The PDK used here is IHP SG13G2 with a modified .lib file: the timing, capacitance and power values were changed, while the .lef, .gds and wire RC files are unchanged. All results below are for the modified .lib, and differ from what the original PDK gives.

==> src/rtl/gol_gen_sequencer.sv <==
// -----------------------------------------------------------------------------
// gol_gen_sequencer
//
// Purpose:
//   Sequences one Game of Life generation. The grid is swept row by row through
//   a request/acknowledge handshake with the row-update datapath. After the
//   last row is acknowledged, a one-cycle commit pulse swaps the current and
//   next grid buffers.
//
//   A generation is started in one of two ways:
//     - by a tick from the update-interval timer while in free-run mode, or
//     - by a single-step pulse while free-run mode is off.
//   A load pulse makes the grid memory latch a new pattern and clears the
//   generation counter. Requests that arrive while the sequencer is busy are
//   dropped.
//
// Ports:
//   i_clk        system clock
//   i_reset      synchronous, active-high reset
//   i_run        level: free-run mode, one generation per i_tick
//   i_step       pulse: request one generation (ignored while i_run=1)
//   i_tick       pulse: update-interval tick
//   i_load       pulse: load a pattern and clear the generation count
//   i_row_ack    datapath finished the row at o_row_addr (only while o_row_req)
//   o_row_req    request to compute the row at o_row_addr
//   o_row_addr   row currently requested
//   o_commit     pulse: swap the current/next grid buffers
//   o_load_en    pulse: grid memory latches the input pattern
//   o_busy       high whenever the sequencer is not idle
//   o_gen_count  completed generations since the last reset or load
// -----------------------------------------------------------------------------
module gol_gen_sequencer #(
    parameter int ROWS  = 16,
    parameter int ROW_W = 4,
    parameter int GEN_W = 16
) (
    input  logic             i_clk,
    input  logic             i_reset,
    input  logic             i_run,
    input  logic             i_step,
    input  logic             i_tick,
    input  logic             i_load,
    input  logic             i_row_ack,
    output logic             o_row_req,
    output logic [ROW_W-1:0] o_row_addr,
    output logic             o_commit,
    output logic             o_load_en,
    output logic             o_busy,
    output logic [GEN_W-1:0] o_gen_count
);

    typedef enum logic [1:0] {
        ST_IDLE   = 2'd0,
        ST_REQ    = 2'd1,
        ST_COMMIT = 2'd2,
        ST_LOAD   = 2'd3
    } state_t;

    localparam logic [ROW_W-1:0] LAST_ROW = ROW_W'(ROWS - 1);

    state_t             r_state;
    logic               r_row_req;
    logic [ROW_W-1:0]   r_row_addr;
    logic               r_commit;
    logic               r_load_en;
    logic               r_busy;
    logic [GEN_W-1:0]   r_gen_count;

    // A generation trigger: a tick in free-run mode, or a step when not running.
    // A step while running is ignored, so tick+step with run=1 starts one sweep.
    logic w_trigger;
    assign w_trigger = (i_run & i_tick) | (i_step & ~i_run);

    // Sequencer FSM; every output is a register updated alongside the state.
    // The counter changes at the same edge as the pulse that announces it, so
    // the displayed count and the commit/load pulse are always consistent.
    always_ff @(posedge i_clk) begin
        if (i_reset) begin
            r_state     <= ST_IDLE;
            r_row_req   <= 1'b0;
            r_row_addr  <= '0;
            r_commit    <= 1'b0;
            r_load_en   <= 1'b0;
            r_busy      <= 1'b0;
            r_gen_count <= '0;
        end else begin
            case (r_state)
                ST_IDLE: begin
                    r_commit  <= 1'b0;
                    r_load_en <= 1'b0;
                    r_row_req <= 1'b0;
                    if (i_load) begin
                        // Load has priority and swallows any coincident trigger.
                        r_state     <= ST_LOAD;
                        r_load_en   <= 1'b1;
                        r_busy      <= 1'b1;
                        r_row_addr  <= '0;
                        r_gen_count <= '0;
                    end else if (w_trigger) begin
                        r_state    <= ST_REQ;
                        r_row_req  <= 1'b1;
                        r_row_addr <= '0;
                        r_busy     <= 1'b1;
                    end else begin
                        r_state <= ST_IDLE;
                        r_busy  <= 1'b0;
                    end
                end

                ST_REQ: begin
                    // No timeout: the request is held until the datapath acks.
                    if (i_row_ack) begin
                        if (r_row_addr == LAST_ROW) begin
                            r_state     <= ST_COMMIT;
                            r_row_req   <= 1'b0;
                            r_row_addr  <= '0;
                            r_commit    <= 1'b1;
                            r_gen_count <= r_gen_count + GEN_W'(1);
                        end else begin
                            r_row_addr <= r_row_addr + ROW_W'(1);
                        end
                    end else begin
                        r_row_addr <= r_row_addr;
                    end
                end

                ST_COMMIT: begin
                    r_state  <= ST_IDLE;
                    r_commit <= 1'b0;
                    r_busy   <= 1'b0;
                end

                ST_LOAD: begin
                    r_state   <= ST_IDLE;
                    r_load_en <= 1'b0;
                    r_busy    <= 1'b0;
                end

                default: begin
                    r_state    <= ST_IDLE;
                    r_row_req  <= 1'b0;
                    r_row_addr <= '0;
                    r_commit   <= 1'b0;
                    r_load_en  <= 1'b0;
                    r_busy     <= 1'b0;
                end
            endcase
        end
    end

    assign o_row_req   = r_row_req;
    assign o_row_addr  = r_row_addr;
    assign o_commit    = r_commit;
    assign o_load_en   = r_load_en;
    assign o_busy      = r_busy;
    assign o_gen_count = r_gen_count;

endmodule
==> config.mk <==
export PLATFORM = ihp-sg13g2
export DESIGN_NAME = gol_gen_sequencer
export DESIGN_NICKNAME = d
export VERILOG_FILES = /design/src/rtl/gol_gen_sequencer.sv
export SDC_FILE = /design/constraint.sdc
export NUM_CORES = 1
export LEC_CHECK = 0
export BUFFER_PORTS_ARGS = -buffer_cell sg13g2_buf_2
export CAP_MARGIN = 20
export CORE_MARGIN = 25
export CORE_UTILIZATION = 57
export CTS_BUF_LIST = sg13g2_buf_4 sg13g2_buf_8
export DETAILED_ROUTE_END_ITERATION = 10
export LIB_FILES = /design/modified/sg13g2_stdcell_typ_1p20V_25C.lib
export PLACE_DENSITY = 0.87
export SKIP_CTS_REPAIR_TIMING = 1
export SYNTH_ARGS = -nofsm -noshare
export SYNTH_HDL_FRONTEND = slang
export SYNTH_SLANG_ARGS = --single-unit
==> constraint.sdc <==
create_clock -name i_clk -period 2 [get_ports i_clk]
set_input_delay 0.1 -clock i_clk [delete_from_list [all_inputs] [get_ports i_clk]]
set_output_delay 0.1 -clock i_clk [all_outputs]
set_load 0.01 [all_outputs]
==> ihp-sg13g2_excerpts/config.mk <==
# From ihp-sg13g2/config.mk (excerpt)
# The design's config.mk overrides what is set with ?=.
export DONT_USE_CELLS += \
sg13g2_lgcp_1 \
sg13g2_sighold \
sg13g2_slgcp_1 \
sg13g2_dfrbp_2
export IO_PLACER_V ?= Metal2
export IO_PLACER_H ?= Metal3
export MIN_ROUTING_LAYER    ?= Metal2
export MAX_ROUTING_LAYER    ?= Metal5
==> ihp-sg13g2_excerpts/tech.lef <==
# From ihp-sg13g2/lef/sg13g2_tech.lef (excerpt)
LAYER Metal1
  TYPE ROUTING ;
  DIRECTION HORIZONTAL ;
  PITCH 0.42 ;
  WIDTH 0.16 ;
END Metal1
LAYER Metal2
  TYPE ROUTING ;
  DIRECTION VERTICAL ;
  PITCH 0.48 ;
  WIDTH 0.20 ;
END Metal2
LAYER Metal3
  TYPE ROUTING ;
  DIRECTION HORIZONTAL ;
  PITCH 0.42 ;
  WIDTH 0.20 ;
END Metal3
LAYER Metal4
  TYPE ROUTING ;
  DIRECTION VERTICAL ;
  PITCH 0.48 ;
  WIDTH 0.20 ;
END Metal4
LAYER Metal5
  TYPE ROUTING ;
  DIRECTION HORIZONTAL ;
  PITCH 0.42 ;
  WIDTH 0.20 ;
END Metal5
# From ihp-sg13g2/lef/sg13g2_stdcell.lef (excerpt)
SITE CoreSite
  CLASS CORE ;
  SIZE 0.48 BY 3.78 ;
END CoreSite
==> ihp-sg13g2_excerpts/setRC.tcl <==
# From ihp-sg13g2/setRC.tcl (excerpt)
# Resistance in kohm and capacitance in pF, per um of wire. Final timing uses extracted values instead.
set_layer_rc -layer Metal2 -resistance 2.53519E-03 -capacitance 1.69121E-04
set_layer_rc -layer Metal3 -resistance 1.54329E-03 -capacitance 1.82832E-04
set_layer_rc -layer Metal4 -resistance 6.31424E-04 -capacitance 1.66454E-04
set_layer_rc -layer Metal5 -resistance 6.84051E-04 -capacitance 8.57431E-05
set_wire_rc -signal -resistance 2.07259E-03 -capacitance 1.73072E-04
set_wire_rc -clock -resistance 2.48603E-03 -capacitance 1.44812E-04
==> ihp-sg13g2_excerpts/modified/cells.lib <==
/* modified .lib (not the original values) */
/* Excerpt of the modified library that the flow read. It holds, for a selection of cell families,
   the type with the most instances after synthesis (run 1). It also covers part of the worst setup
   path after layout (run 1). Delay tables are given for some arcs of that path, cut to the rows and
   columns near its slews and loads. Of an arc's conditions, only those that set its delay on the
   path are kept. Further tables are examples, with their first few index points only. Everything
   else is left out. */
/* /design/modified/sg13g2_stdcell_typ_1p20V_25C.lib (modified) */
library (sg13g2_stdcell_typ_1p20V_25C) {
  delay_model : table_lookup;
  capacitive_load_unit (1,pf);
  leakage_power_unit : "1pW";
  time_unit : "1ns";
  voltage_unit : "1V";
  nom_voltage : 1.2;
  power_lut_template (POWER_7x7ds1) {
    variable_1 : input_transition_time;
    variable_2 : total_output_net_capacitance;
  }
  lu_table_template (TIMING_DELAY_7x7ds1) {
    variable_1 : input_net_transition;
    variable_2 : total_output_net_capacitance;
  }
  power_lut_template (passive_POWER_7x1ds1) {
    variable_1 : input_transition_time;
  }
  cell (sg13g2_a21oi_1) {
    area : 9.072;
    cell_leakage_power : 211.782;
    pin (Y) {
      direction : "output";
      function : "!((A1*A2)+B1)";
    }
    pin (A1) {
      direction : "input";
      capacitance : 0.00358656;
    }
    pin (A2) {
      direction : "input";
      capacitance : 0.00362889;
    }
    pin (B1) {
      direction : "input";
      capacitance : 0.00342517;
    }
  }
  cell (sg13g2_a22oi_1) {
    area : 10.8486;
    pin (Y) {
      direction : "output";
      function : "!((A1*A2)+(B1*B2))";
      timing () {
        related_pin : "B1";
        timing_sense : negative_unate;
        timing_type : combinational;
        when : "(A1 * !A2)";
        cell_fall (TIMING_DELAY_7x7ds1) {
          index_1 ("0.0186, 0.0966");
          index_2 ("0.001, 0.0234");
          values ( \
            "0.0271098, 0.0914409", \
            "0.044901, 0.117145" \
          );
        }
      }
    }
    pin (A1) {
      direction : "input";
      capacitance : 0.0036933;
    }
    pin (A2) {
      direction : "input";
      capacitance : 0.00368387;
    }
    pin (B1) {
      direction : "input";
      capacitance : 0.00361507;
    }
    pin (B2) {
      direction : "input";
      capacitance : 0.00358831;
    }
  }
  cell (sg13g2_and2_1) {
    area : 9.072;
    cell_leakage_power : 123.849;
    pin (X) {
      direction : "output";
      function : "(A*B)";
    }
    pin (A) {
      direction : "input";
      capacitance : 0.00233916;
    }
    pin (B) {
      direction : "input";
      capacitance : 0.00233323;
    }
  }
  cell (sg13g2_and4_1) {
    area : 14.5152;
    pin (X) {
      direction : "output";
      function : "(A*B*C*D)";
      timing () {
        related_pin : "A";
        timing_sense : positive_unate;
        timing_type : combinational;
        cell_rise (TIMING_DELAY_7x7ds1) {
          index_1 ("0.0966, 0.174, 0.3294");
          index_2 ("0.001, 0.0234");
          values ( \
            "0.179825, 0.284266", \
            "0.210531, 0.316119", \
            "0.25689, 0.364995" \
          );
        }
      }
    }
    pin (A) {
      direction : "input";
      capacitance : 0.00218019;
    }
    pin (B) {
      direction : "input";
      capacitance : 0.00229613;
    }
    pin (C) {
      direction : "input";
      capacitance : 0.00229189;
    }
    pin (D) {
      direction : "input";
      capacitance : 0.00229922;
    }
  }
  cell (sg13g2_buf_1) {
    area : 7.2576;
    pin (X) {
      direction : "output";
      function : "A";
      timing () {
        related_pin : "A";
        timing_sense : positive_unate;
        timing_type : combinational;
        cell_fall (TIMING_DELAY_7x7ds1) {
          index_1 ("0.0186, 0.0966, 0.174, 0.3294");
          index_2 ("0.0234, 0.039");
          values ( \
            "0.132706, 0.175612", \
            "0.174827, 0.217815", \
            "0.201061, 0.244182", \
            "0.239344, 0.282349" \
          );
        }
      }
    }
    pin (A) {
      direction : "input";
      capacitance : 0.00181071;
    }
  }
  cell (sg13g2_buf_8) {
    area : 23.5872;
    cell_leakage_power : 616.494;
    pin (X) {
      direction : "output";
      function : "A";
      internal_power () {
        related_pin : "A";
        rise_power (POWER_7x7ds1) {
          index_1 ("0.0186, 0.0966, 0.174");
          index_2 ("0.001, 0.1872");
          values ( \
            "0.0335845, 0.0374255", \
            "0.0329229, 0.0355807", \
            "0.0333363, 0.0350244" \
          );
        }
      }
    }
    pin (A) {
      direction : "input";
      capacitance : 0.00685262;
    }
  }
  cell (sg13g2_dfrbpq_1) {
    area : 48.9888;
    cell_leakage_power : 612.619;
    pin (Q) {
      direction : "output";
      function : "IQ";
      timing () {
        related_pin : "CLK";
        timing_sense : non_unate;
        timing_type : rising_edge;
        cell_rise (TIMING_DELAY_7x7ds1) {
          index_1 ("0.0186, 0.0966");
          index_2 ("0.001, 0.0234");
          values ( \
            "0.192264, 0.272514", \
            "0.238476, 0.319433" \
          );
        }
      }
    }
    pin (CLK) {
      direction : "input";
      capacitance : 0.00329592;
      internal_power () {
        rise_power (passive_POWER_7x1ds1) {
          index_1 ("0.0186, 0.0966, 0.174");
          values ( \
            "0.00662808, 0.0063963, 0.00641214" \
          );
        }
      }
    }
    pin (D) {
      direction : "input";
      capacitance : 0.00168935;
    }
    pin (RESET_B) {
      direction : "input";
      capacitance : 0.00605313;
    }
    ff (IQ,IQN) {
      clear : "RESET_B'";
      clocked_on : "CLK";
      next_state : "D";
    }
  }
  cell (sg13g2_inv_1) {
    area : 5.4432;
    cell_leakage_power : 63.0032;
    pin (Y) {
      direction : "output";
      function : "!(A)";
      timing () {
        related_pin : "A";
        timing_sense : negative_unate;
        timing_type : combinational;
        cell_rise (TIMING_DELAY_7x7ds1) {
          index_1 ("0.0186, 0.0966, 0.174");
          index_2 ("0.001, 0.0234, 0.039");
          values ( \
            "0.0143953, 0.0594278, 0.0896959", \
            "0.0278834, 0.0891653, 0.120639", \
            "0.0346215, 0.112721, 0.147866" \
          );
        }
      }
    }
    pin (A) {
      direction : "input";
      capacitance : 0.00338359;
    }
  }
  cell (sg13g2_mux2_1) {
    area : 18.144;
    cell_leakage_power : 386.752;
    pin (X) {
      direction : "output";
      function : "(!S*A0)+(S*A1)";
      timing () {
        related_pin : "S";
        timing_sense : negative_unate;
        timing_type : combinational;
        when : "(A0 * !A1)";
        cell_fall (TIMING_DELAY_7x7ds1) {
          index_1 ("0.0186, 0.0966, 0.174");
          index_2 ("0.001, 0.0234, 0.039");
          values ( \
            "0.102569, 0.151466, 0.1782", \
            "0.127274, 0.176118, 0.202942", \
            "0.143017, 0.191773, 0.218708" \
          );
        }
      }
      internal_power () {
        related_pin : "S";
        rise_power (POWER_7x7ds1) {
          index_1 ("0.0186, 0.0966");
          index_2 ("0.001, 0.0234");
          values ( \
            "0.00680758, 0.00709303", \
            "0.00673907, 0.00701005" \
          );
        }
      }
    }
    pin (A0) {
      direction : "input";
      capacitance : 0.00264152;
    }
    pin (A1) {
      direction : "input";
      capacitance : 0.00274038;
    }
    pin (S) {
      direction : "input";
      capacitance : 0.00479779;
    }
  }
  cell (sg13g2_nand2_1) {
    area : 7.2576;
    cell_leakage_power : 88.5577;
    pin (Y) {
      direction : "output";
      function : "!(A*B)";
      timing () {
        related_pin : "A";
        timing_sense : negative_unate;
        timing_type : combinational;
        cell_rise (TIMING_DELAY_7x7ds1) {
          index_1 ("0.0186, 0.0966");
          index_2 ("0.001, 0.0234");
          values ( \
            "0.0159026, 0.0608022", \
            "0.0305939, 0.0906591" \
          );
        }
      }
    }
    pin (A) {
      direction : "input";
      capacitance : 0.00236646;
    }
    pin (B) {
      direction : "input";
      capacitance : 0.00244206;
    }
  }
  cell (sg13g2_nor2_1) {
    area : 7.2576;
    cell_leakage_power : 84.582;
    pin (Y) {
      direction : "output";
      function : "!(A+B)";
    }
    pin (A) {
      direction : "input";
      capacitance : 0.00285824;
    }
    pin (B) {
      direction : "input";
      capacitance : 0.00274392;
    }
  }
  cell (sg13g2_nor3_1) {
    area : 9.072;
    pin (Y) {
      direction : "output";
      function : "!(A+B+C)";
      timing () {
        related_pin : "B";
        timing_sense : negative_unate;
        timing_type : combinational;
        cell_rise (TIMING_DELAY_7x7ds1) {
          index_1 ("0.0186, 0.0966, 0.174");
          index_2 ("0.001, 0.0234, 0.039");
          values ( \
            "0.0656225, 0.248552, 0.374375", \
            "0.0887643, 0.274982, 0.401144", \
            "0.103429, 0.299122, 0.425358" \
          );
        }
      }
    }
    pin (A) {
      direction : "input";
      capacitance : 0.00283032;
    }
    pin (B) {
      direction : "input";
      capacitance : 0.00284092;
    }
    pin (C) {
      direction : "input";
      capacitance : 0.00272483;
    }
  }
  cell (sg13g2_o21ai_1) {
    area : 9.072;
    cell_leakage_power : 160.833;
    pin (Y) {
      direction : "output";
      function : "!((A1+A2)*B1)";
      timing () {
        related_pin : "A1";
        timing_sense : negative_unate;
        timing_type : combinational;
        cell_rise (TIMING_DELAY_7x7ds1) {
          index_1 ("0.0186, 0.0966");
          index_2 ("0.001, 0.0234");
          values ( \
            "0.0648363, 0.216918", \
            "0.0924879, 0.248351" \
          );
        }
      }
    }
    pin (A1) {
      direction : "input";
      capacitance : 0.00306811;
    }
    pin (A2) {
      direction : "input";
      capacitance : 0.00303995;
    }
    pin (B1) {
      direction : "input";
      capacitance : 0.00292076;
    }
  }
  cell (sg13g2_or3_2) {
    area : 14.5152;
    cell_leakage_power : 255.577;
    pin (X) {
      direction : "output";
      function : "(A+B+C)";
      timing () {
        related_pin : "A";
        timing_sense : positive_unate;
        timing_type : combinational;
        cell_rise (TIMING_DELAY_7x7ds1) {
          index_1 ("0.0186, 0.0966, 0.174");
          index_2 ("0.001, 0.0468");
          values ( \
            "0.0804262, 0.159976", \
            "0.127705, 0.208018", \
            "0.161578, 0.244081" \
          );
        }
      }
    }
    pin (A) {
      direction : "input";
      capacitance : 0.00271497;
    }
    pin (B) {
      direction : "input";
      capacitance : 0.00264762;
    }
    pin (C) {
      direction : "input";
      capacitance : 0.00251655;
    }
  }
  cell (sg13g2_tiehi) {
    area : 7.2576;
    cell_leakage_power : 54.5821;
    pin (L_HI) {
      direction : "output";
      function : "1";
    }
  }
  cell (sg13g2_xor2_1) {
    area : 14.5152;
    cell_leakage_power : 347.456;
    pin (X) {
      direction : "output";
      function : "(A^B)";
      timing () {
        related_pin : "A";
        timing_sense : non_unate;
        timing_type : combinational;
        cell_rise (TIMING_DELAY_7x7ds1) {
          index_1 ("0.0186, 0.0966");
          index_2 ("0.001, 0.0234");
          values ( \
            "0.0552026, 0.179227", \
            "0.0820992, 0.210341" \
          );
        }
      }
    }
    pin (A) {
      direction : "input";
      capacitance : 0.00557291;
    }
    pin (B) {
      direction : "input";
      capacitance : 0.00498154;
    }
  }
}
(results with the modified .lib)
* Use of the excerpt's cells after synthesis (run 1)
** Cells by type
- dfrbpq_1 :: number 26, area of all instances 1273.7 sq um
- nor2_1 :: number 20, area of all instances 145.2 sq um
- mux2_1 :: number 16, area of all instances 290.3 sq um
- and2_1 :: number 16, area of all instances 145.2 sq um
- a21oi_1 :: number 12, area of all instances 108.9 sq um
- nand2_1 :: number 11, area of all instances 79.8 sq um
- buf_8 :: number 8, area of all instances 188.7 sq um
- nor3_1 :: number 8, area of all instances 72.6 sq um
- inv_1 :: number 6, area of all instances 32.7 sq um
- and4_1 :: number 3, area of all instances 43.5 sq um
- a22oi_1 :: number 3, area of all instances 32.5 sq um
- o21ai_1 :: number 2, area of all instances 18.1 sq um
- or3_2 :: number 1, area of all instances 14.5 sq um
- xor2_1 :: number 1, area of all instances 14.5 sq um
- buf_1 :: number 1, area of all instances 7.3 sq um
- tiehi :: number 1, area of all instances 7.3 sq um
- types not in the excerpt (13) :: number 31, area of all instances 357.4 sq um
- all cells :: number 166, area of all instances 2832.2 sq um

* Worst setup path after layout (run 1), arc by arc
With extracted wires. A load is pins plus wire; the timer also models wire resistance, so a delay can differ from the table's value at that load.
** Launch
- Kind :: register -> register
- Clock arrival at the launching flip-flop :: 0.2453 ns
** Arc by arc
- dfrbpq_1 :: pins CLK to Q, edge in and out rise to rise, input wire delay 0.0000 ns, input transition 0.0607 ns, output load 0.0223 pF, arc delay 0.2936 ns, arrival at the output 0.5389 ns
- and4_1 :: pins A to X, edge in and out rise to rise, input wire delay 0.0002 ns, input transition 0.1198 ns, output load 0.0103 pF, arc delay 0.2324 ns, arrival at the output 0.7714 ns
- a22oi_1 :: pins B1 to Y, edge in and out rise to fall, input wire delay 0.0001 ns, input transition 0.0820 ns, output load 0.0112 pF, arc delay 0.0736 ns, arrival at the output 0.8451 ns
- buf_1 :: pins A to X, edge in and out fall to fall, input wire delay 0.0001 ns, input transition 0.0629 ns, output load 0.0357 pF, arc delay 0.1903 ns, arrival at the output 1.0355 ns
- buf_1 :: pins A to X, edge in and out fall to fall, input wire delay 0.0003 ns, input transition 0.1426 ns, output load 0.0360 pF, arc delay 0.2249 ns, arrival at the output 1.2607 ns
- nor3_1 :: pins B to Y, edge in and out fall to rise, input wire delay 0.0007 ns, input transition 0.1447 ns, output load 0.0076 pF, arc delay 0.1541 ns, arrival at the output 1.4155 ns
- mux2_1 :: pins S to X, edge in and out rise to fall, input wire delay 0.0001 ns, input transition 0.1272 ns, output load 0.0044 pF, arc delay 0.1410 ns, arrival at the output 1.5565 ns
** At the end point
- Arrival time :: 1.5566 ns
- Required time :: 2.1164 ns
- Path slack :: 0.5598 ns

(results with the modified .lib)
==> flow_summary.ini, run 1 <==
[run_status]
status = complete, no violations

[timing]
rsz0062_at_grt = false
relSlewSlack = 0.878
worst_slack_ns = 0.560
max_freq_ghz = 0.694
tightest_slew_ns = 0.307
min_period_ns = 1.44
setup_viol = 0
drv_slew = 0
drv_fanout = 0
skew_ns = 0.00121
setup_tns_ns = 0
hold_viol = 0
finalCritPeriodShare = 0.720

[critical_path]
ff2ff_setup_slack_ns = 0.56
cp-end-kind = flop
startpoint_type = flop
reg2reg_from = o_row_addr[0]
crit_arrival_ns = 1.56
r2r_cells = 6
critPathRequiredTime_ns = 2.12
crit_start = o_row_addr[0]
crit_type = flop to flop
critical_path.endpoint = o_gen_count[4]
crit_fanout = 8
timing.rr.end = o_gen_count[4]

[yosys]
ys_top_cells_by_area = dfrbpq_1, mux2_1, buf_8, and2_1, nor2_1
yosys_warnings = 1
synth.avg_cell_area_um2 = 17.1
synth.cell_area_mm2 = 0.00283
ys_seq_area_frac = 0.450
synth_area_leader_cell = dfrbpq_1
synth.top_cells.by_count = dfrbpq_1, nor2_1, and2_1, mux2_1, a21oi_1
yosys_register_bits = 26
yosysMostFrequentCell = dfrbpq_1
synth_cells = 166
post_synth_num_cell_types = 29
yosysTopAreaCellShare = 0.450
synth-main-ff-cell = dfrbpq_1

[die]
die_height_um = 120
num_rows = 18
fp.dieW_um = 120
dieArea_mm2 = 0.0145
core_area_mm2 = 0.00474
io_pins = 31
taps = 0
initial_core_util = 0.598

[route]
drc = 0
wl_per_cell_um = 21.5
vias_per_cell = 5.46
totalWireLength_mm = 4.85
dr_total_vias = 1234
ant_nets = 0
dr.pass1.iters = 4
drtIter0Drc = 74

[global_routing]
grt_pass1_vias = 1211
grt_util_metal3 = 0.0689
grt_pass1_wl_mm = 7.64
grt_max_degree = 9
use_metal2 = 0.133
grt.busiest_layer = Metal2
grt-ovfl-total = 0
grt_use_metal4 = 0
antenna_found_initial = 0
globalRouteTotalUtil = 0.0485

[placement]
numPortBuffers = 30
globalplace.congestion = 0.487
hpwl_mm = 3.88
dp_slack_ns = 0.595
placedInstanceArea_mm2 = 0.00313

[finish]
num_antenna_cells = 0
syn_to_final_growth_pct = 13.5
fin_nets = 233
seq_area_mm2 = 0.00127
utilization = 0.679
fill_cells = 249
drive_above_1_share = 0.173
multi_input_area_mm2 = 0.00129
postLayoutCellArea_mm2 = 0.00321

[hold_path]
hp-class = input port to flop

[cts]
clkTransAtPathRegs_ns = 0.06
clockBufferDepth = 2
h-tree-depth = 2
cts_tree = built
cts.sinks = 26
root_buffer = buf_4
cts_made_buffers = 5
clkLatencyLatePin_ns = 0.25

[job]
drv_cap = 0

[power_and_ir_drop]
peakVddDrop_mv = 2.97
p_leak_nw = 107
p_per_area_mw_per_mm2 = 219
-- layout make-up --
cell class	count	area share
clock inverter	2	0.00339
inverter	6	0.0102
multi-input combinational	121	0.401
tie	26	0.0587
sequential	26	0.396
timing repair buffer	40	0.107
clock buffer	5	0.0226
-- stage by stage --
step                      hold WS (ns)  power [W]  std cells
after detailed placement         0.320   0.000508        219
final                           0.0560   0.000705        226
after global placement           0.308   0.000506        219
after global routing            0.0438   0.000741        226
after CTS                       0.0521   0.000710        226
after floorplan                  0.276   0.000501        191
-- cells by family after synthesis --
family | count (synthesis) | synth area share
AND/OR/NAND/NOR | 85 | 0.282
AO/OA/AOI/OAI | 19 | 0.0659
XOR/XNOR | 1 | 0.00513
buffers and inverters | 18 | 0.0923
other | 1 | 0.00256
flip-flops | 26 | 0.450
multiplexers | 16 | 0.103
-- flip-flops by register name, summed over array words and instances (netlist names) --
register and cells:
o_gen_count 16, o_row_addr 4, r_state 2, o_busy 1
o_commit 1, o_load_en 1, o_row_req 1
-- how the worst min path moves through the flow --
stage,startpoint,to,slack (ns),cells after the start
5_1_grt,i_reset,o_row_addr[2],0.04,2
3_5_place_dp,i_reset,o_row_addr[0],0.32,2
4_1_cts,i_reset,o_row_addr[0],0.05,2
2_1_floorplan,i_load,r_state[1],0.28,3
3_3_place_gp,o_commit,o_commit,0.31,2
6_report,i_reset,o_row_addr[0],0.06,2
-- metal layers --
metal   vias up  routed length (um)  share of wire
Metal5        -                   0              0
Metal4        0                  52          0.011
Metal3        8                1940           0.40
Metal2      536                2860           0.59
Metal1      690                   -              -
-- report_power, final --
group | internal (W) | switching, W | total [W]
sequential | 0.000426 | 0.00000601 | 0.000432
combinational | 0.0000210 | 0.0000492 | 0.0000702
clock | 0.0000857 | 0.000116 | 0.000202
-- placed cells by master, fill, tap and decap left out, types with 10 or more instances in the layout --
master    count
mux2_1       16
buf_2        30
dfrbpq_1     26
and2_1       16
buf_1        10
a21oi_1      12
nor2_1       20
tiehi        26
nand2_1      11
-- worst max-delay path, cell delays in order (launching register included) --
cell	delay, ns
dfrbpq_1	0.29
and4_1	0.23
a22oi_1	0.07
buf_1	0.19
buf_1	0.22
nor3_1	0.15
mux2_1	0.14
No activity file was read; power rests on OpenSTA's default activity.
==> run 2, diff against run 1 <==
==> constraint.sdc (replaced) <==
create_clock -name i_clk -period 1.5 [get_ports i_clk]
set_input_delay 0.075 -clock i_clk [delete_from_list [all_inputs] [get_ports i_clk]]
set_output_delay 0.075 -clock i_clk [all_outputs]
set_load 0.01 [all_outputs]
(results with the modified .lib)
==> run 2 against run 1 <==
Net effect: cell area stayed put; register-to-register slack worse by 0.36 ns; total power increased by 33%; fmax increased by 11%; first-iteration DRC count shrank 23%; hold slack worse by 0.023 ns; critical endpoint is now o_gen_count[11].
==> flow_summary.ini, run 2 (synthesis gave the netlist of run 1 again) <==
[run_status]
status = complete, no violations

[route]
totalWireLength_mm = 4.59
drc = 0
ant_nets = 0
wl_per_cell_um = 20.3
dr_total_vias = 1214
vias_per_cell = 5.37
dr.pass1.iters = 4
drtIter0Drc = 57

[global_routing]
grt_use_metal4 = 0
grt_pass1_wl_mm = 7.48
globalRouteTotalUtil = 0.0470
antenna_found_initial = 0
grt.busiest_layer = Metal2
grt_util_metal3 = 0.0734
grt_max_degree = 9
grt-ovfl-total = 0
grt_pass1_vias = 1255
use_metal2 = 0.120

[cts]
cts_tree = built
clockBufferDepth = 2
clkLatencyLatePin_ns = 0.25
cts.sinks = 26
h-tree-depth = 2
cts_made_buffers = 5
clkTransAtPathRegs_ns = 0.07
root_buffer = buf_4

[finish]
utilization = 0.679
syn_to_final_growth_pct = 13.5
drive_above_1_share = 0.173
fin_nets = 233
largest_reg_flops = 16
final_common_cell = buf_2
postLayoutCellArea_mm2 = 0.00321
num_antenna_cells = 0
instances_no_fill = 226
layout_common_cells = buf_2, dfrbpq_1, tiehi

[die]
core_area_mm2 = 0.00474
initial_core_util = 0.598
fp.dieW_um = 120
num_rows = 18
dieArea_mm2 = 0.0145
io_pins = 31
taps = 0
die_height_um = 120

[timing]
tightest_slew_ns = 0.280
rsz0062_at_grt = false
skew_ns = 0.00773
setup_tns_ns = 0
relSlewSlack = 0.888
finalCritPeriodShare = 0.867
drv_fanout = 0
setup_viol = 0
min_period_ns = 1.30
hold_viol = 0
max_freq_ghz = 0.769
drv_slew = 0

[placement]
hpwl_mm = 3.65
placedInstanceArea_mm2 = 0.00313
dp_cells = 219
numPortBuffers = 30
globalplace.congestion = 0.487

[power_and_ir_drop]
switchingPower_w = 0.000229
comb_power_share = 0.094
seqPwrFrac = 0.614
p_per_area_mw_per_mm2 = 292
peakVddDrop_mv = 2.84
total_power_w = 0.000939
switching_share = 0.244
intPower_w = 0.000710
p_leak_nw = 107
p_clk_frac = 0.291

[critical_path]
crit_type = flop to flop
startpoint_type = flop
cp_slowest_cell = dfrbpq_1
worstPathCellList = and4_1 -> nand3_1 -> buf_1 -> nor4_1 -> mux2_1
crit_arrival_ns = 1.41
crit_fanout = 7
critPathRequiredTime_ns = 1.61
cp-end-kind = flop
cpPeakStageDelay_ns = 0.31

[hold_path]
hp-class = input port to flop

[job]
drv_cap = 0
-- run 2: cell counts in the layout (fill, tap and decap cells not counted) --
No cell type changed its count.
-- run 2: final cells by class --
class                      instances  area [um2]
sequential                        26        1270
inverter                           6        32.7
fill                             253        1520
clock buffer                       5        72.6
multi-input combinational        121        1290
clock inverter                     2        10.9
tie                               26         189
timing repair buffer              40         345
-- run 2: path summary, 6_finish.rpt --
path	end	start	slack [ns]	cells past startpoint
setup / recovery	o_gen_count[11]	o_gen_count[1]	0.20	5
setup reg to reg	o_gen_count[11]	o_gen_count[1]	0.20	5
hold reg to reg	o_busy	o_busy	0.33	2
hold / removal	o_load_en	i_reset	0.03	2
-- run 2: power by group through the flow --
stage	Clock (W)	Combinational, W	Sequential (W)
2_1_floorplan	0	0.0000842	0.000584
3_3_place_gp	0	0.0000873	0.000587
3_5_place_dp	0	0.0000888	0.000587
4_1_cts	0.000284	0.0000892	0.000576
5_1_grt	0.000311	0.000104	0.000577
6_report	0.000274	0.0000886	0.000577
-- run 2: layer usage --
metal	wire length (um)	vias to the layer above
Metal2	2570	510
Metal4	79	0
Metal5	0	-
Metal3	1940	17
Metal1	-	687
-- run 2: critical path, delay by kind of cell, from the launching register on --
family	cells	cell delay (ns)
muxes	1	0.14
DFF	1	0.31
and+or+nand+nor	3	0.53
buffers and inverters	1	0.18
-- run 2: per-stage QoR --
stage                     worst slack [ns]  hold WS [ns]
after floorplan                      0.358         0.251
after global placement               0.257         0.284
after detailed placement             0.224         0.285
after CTS                            0.195        0.0193
after global routing                0.0999        0.0165
final                                0.199        0.0327
==> run 3, diff against run 2 <==
--- a/config.mk
+++ b/config.mk
@@ -7,12 +7,12 @@
 export LEC_CHECK = 0
 export BUFFER_PORTS_ARGS = -buffer_cell sg13g2_buf_2
 export CAP_MARGIN = 20
-export CORE_MARGIN = 25
-export CORE_UTILIZATION = 57
+export CORE_MARGIN = 20
+export CORE_UTILIZATION = 52
 export CTS_BUF_LIST = sg13g2_buf_4 sg13g2_buf_8
 export DETAILED_ROUTE_END_ITERATION = 10
 export LIB_FILES = /design/modified/sg13g2_stdcell_typ_1p20V_25C.lib
-export PLACE_DENSITY = 0.87
+export PLACE_DENSITY = 0.84
 export SKIP_CTS_REPAIR_TIMING = 1
 export SYNTH_ARGS = -nofsm -noshare
 export SYNTH_HDL_FRONTEND = slang
==> constraint.sdc (replaced) <==
create_clock -name i_clk -period 1 [get_ports i_clk]
set_input_delay 0.05 -clock i_clk [delete_from_list [all_inputs] [get_ports i_clk]]
set_output_delay 0.05 -clock i_clk [all_outputs]
set_load 0.01 [all_outputs]
(results with the modified .lib)
==> run 3 against run 2 <==
Net effect: the run now ends with negative setup slack unresolved; final cell count rose by 16%; routed wire length rose by 21%; utilization grew 5.9 points; cell area up 15%; clock skew increased by 0.0030 ns; total power is 62% higher; fmax rose by 16%; count of clock-buffer cells in the layout rose by 1; first-iteration DRC count down 8.8%; critical endpoint is now o_gen_count[8]; sequential power grew 50%; global-route usage grew 1.1 points; sequential share of layout area shrank 4.8 points.
==> flow_summary.ini, run 3 (synthesis gave the netlist of run 1 again) <==
[route]
dr_total_vias = 1465
dr.pass1.iters = 4
drtIter0Drc = 52
vias_per_cell = 5.57
ant_nets = 0
drc = 0
wl_per_cell_um = 21.1
totalWireLength_mm = 5.56

[hold_path]
min_path_cells = 3
holdPathEnd = r_state[1]
min_from = i_load
hp-class = input port to flop

[placement]
placedInstanceArea_mm2 = 0.00341
numPortBuffers = 30
dp_cells = 250
globalplace.congestion = 0.483
dp_slack_ns = -0.129
hpwl_mm = 4.19

[finish]
drive_above_1_share = 0.289
postLayoutCellArea_mm2 = 0.00369
largest_reg_flops = 16
seq_area_mm2 = 0.00128
fill_cells = 244
instances_no_fill = 263
fin_nets = 269
utilization = 0.737
layout_common_cells = buf_2, buf_1, tiehi
multi_input_area_mm2 = 0.00141
num_antenna_cells = 0
final_common_cell = buf_2
syn_to_final_growth_pct = 30.1

[die]
io_pins = 31
initial_core_util = 0.567
num_rows = 18
fp.dieW_um = 114
dieArea_mm2 = 0.0130
taps = 0
core_area_mm2 = 0.00500
die_height_um = 114

[cts]
clockBufferDepth = 2
cts.sinks = 26
clkLatencyLatePin_ns = 0.25
cts_tree = built
cts_made_buffers = 5
root_buffer = buf_4
h-tree-depth = 2
clkTransAtPathRegs_ns = 0.07

[power_and_ir_drop]
p_per_area_mw_per_mm2 = 412
seqPwrFrac = 0.570
p_clk_frac = 0.305
intPower_w = 0.00113
p_leak_nw = 101
peakVddDrop_mv = 5.21
total_power_w = 0.00152
switchingPower_w = 0.000386
comb_power_share = 0.126
switching_share = 0.254

[run_status]
violations = negative setup slack
status = finished, violations left

[global_routing]
globalRouteTotalUtil = 0.0581
grt_util_metal3 = 0.0798
grt_pass1_vias = 1355
use_metal2 = 0.163
grt_use_metal4 = 0
antenna_found_initial = 0
grt.busiest_layer = Metal2
grt_max_degree = 9
grt_pass1_wl_mm = 8.40
grt-ovfl-total = 0

[critical_path]
critPathRequiredTime_ns = 1.13
crit_type = flop to flop
cp-end-kind = flop
r2r_cells = 5
timing.rr.end = o_gen_count[8]
crit_arrival_ns = 1.25
ff2ff_setup_slack_ns = -0.12
reg2reg_from = o_gen_count[1]
crit_fanout = 3
startpoint_type = flop

[timing]
setup_viol = 15
drv_fanout = 0
tightest_slew_ns = 0.196
skew_ns = 0.0108
max_freq_ghz = 0.891
hold_viol = 0
drv_slew = 0
min_period_ns = 1.12
relSlewSlack = 0.922
finalCritPeriodShare = 1.12
rsz0062_at_grt = true
worst_slack_ns = -0.122

[job]
drv_cap = 0
-- run 3: changes by cell type in the layout (fill, tap and decap cells not counted), sizes merged --
cell	before	now
buf	45	82
-- run 3: worst max-delay path by stage --
stage | start | end | slack, ns | depth (start not counted)
4_1_cts | o_gen_count[1] | o_gen_count[12] | -0.15 | 5
6_report | o_gen_count[1] | o_gen_count[8] | -0.12 | 5
2_1_floorplan | o_row_addr[0] | o_gen_count[1] | -0.09 | 5
5_1_grt | o_gen_count[4] | o_gen_count[8] | -0.16 | 5
3_5_place_dp | o_gen_count[4] | o_gen_count[12] | -0.13 | 5
3_3_place_gp | o_gen_count[4] | o_gen_count[9] | -0.09 | 5
-- run 3: layout make-up --
cell class              count  area share
flip-flops and latches     26       0.349
clock inverters             2     0.00295
inverters                   6     0.00886
multi-input cells         121       0.382
repair buffers             76       0.183
tie cells                  26      0.0512
clock buffers               6      0.0236
-- run 3: per-layer routing --
metal	up-vias	wire, um
Metal3	40	2160
Metal4	0	169
Metal5	-	0
Metal1	764	-
Metal2	661	3230
-- run 3: per-stage QoR --
stage | hold slack, ns | TNS, ns
3_5_place_dp | 0.284 | -1.25
4_1_cts | 0.0247 | -1.57
3_3_place_gp | 0.279 | -0.836
2_1_floorplan | 0.226 | -1.08
5_1_grt | 0.0234 | -1.81
6_report | 0.0358 | -1.01
-- run 3: power by group through the flow --
stage                     registers, W  logic, W  clock network, W
after global placement        0.000877  0.000159                 0
after CTS                     0.000861  0.000163          0.000463
after global routing          0.000865  0.000214          0.000504
final                         0.000864  0.000191          0.000462
after detailed placement      0.000878  0.000162                 0
after floorplan               0.000877  0.000128                 0
-- run 3: critical path, stage by stage, from the launching register on --
cell and delay [ns]:
dfrbpq_2 0.25, and4_1 0.20, nand3_1 0.12, buf_2 0.17, nor4_2 0.13, mux2_1 0.14
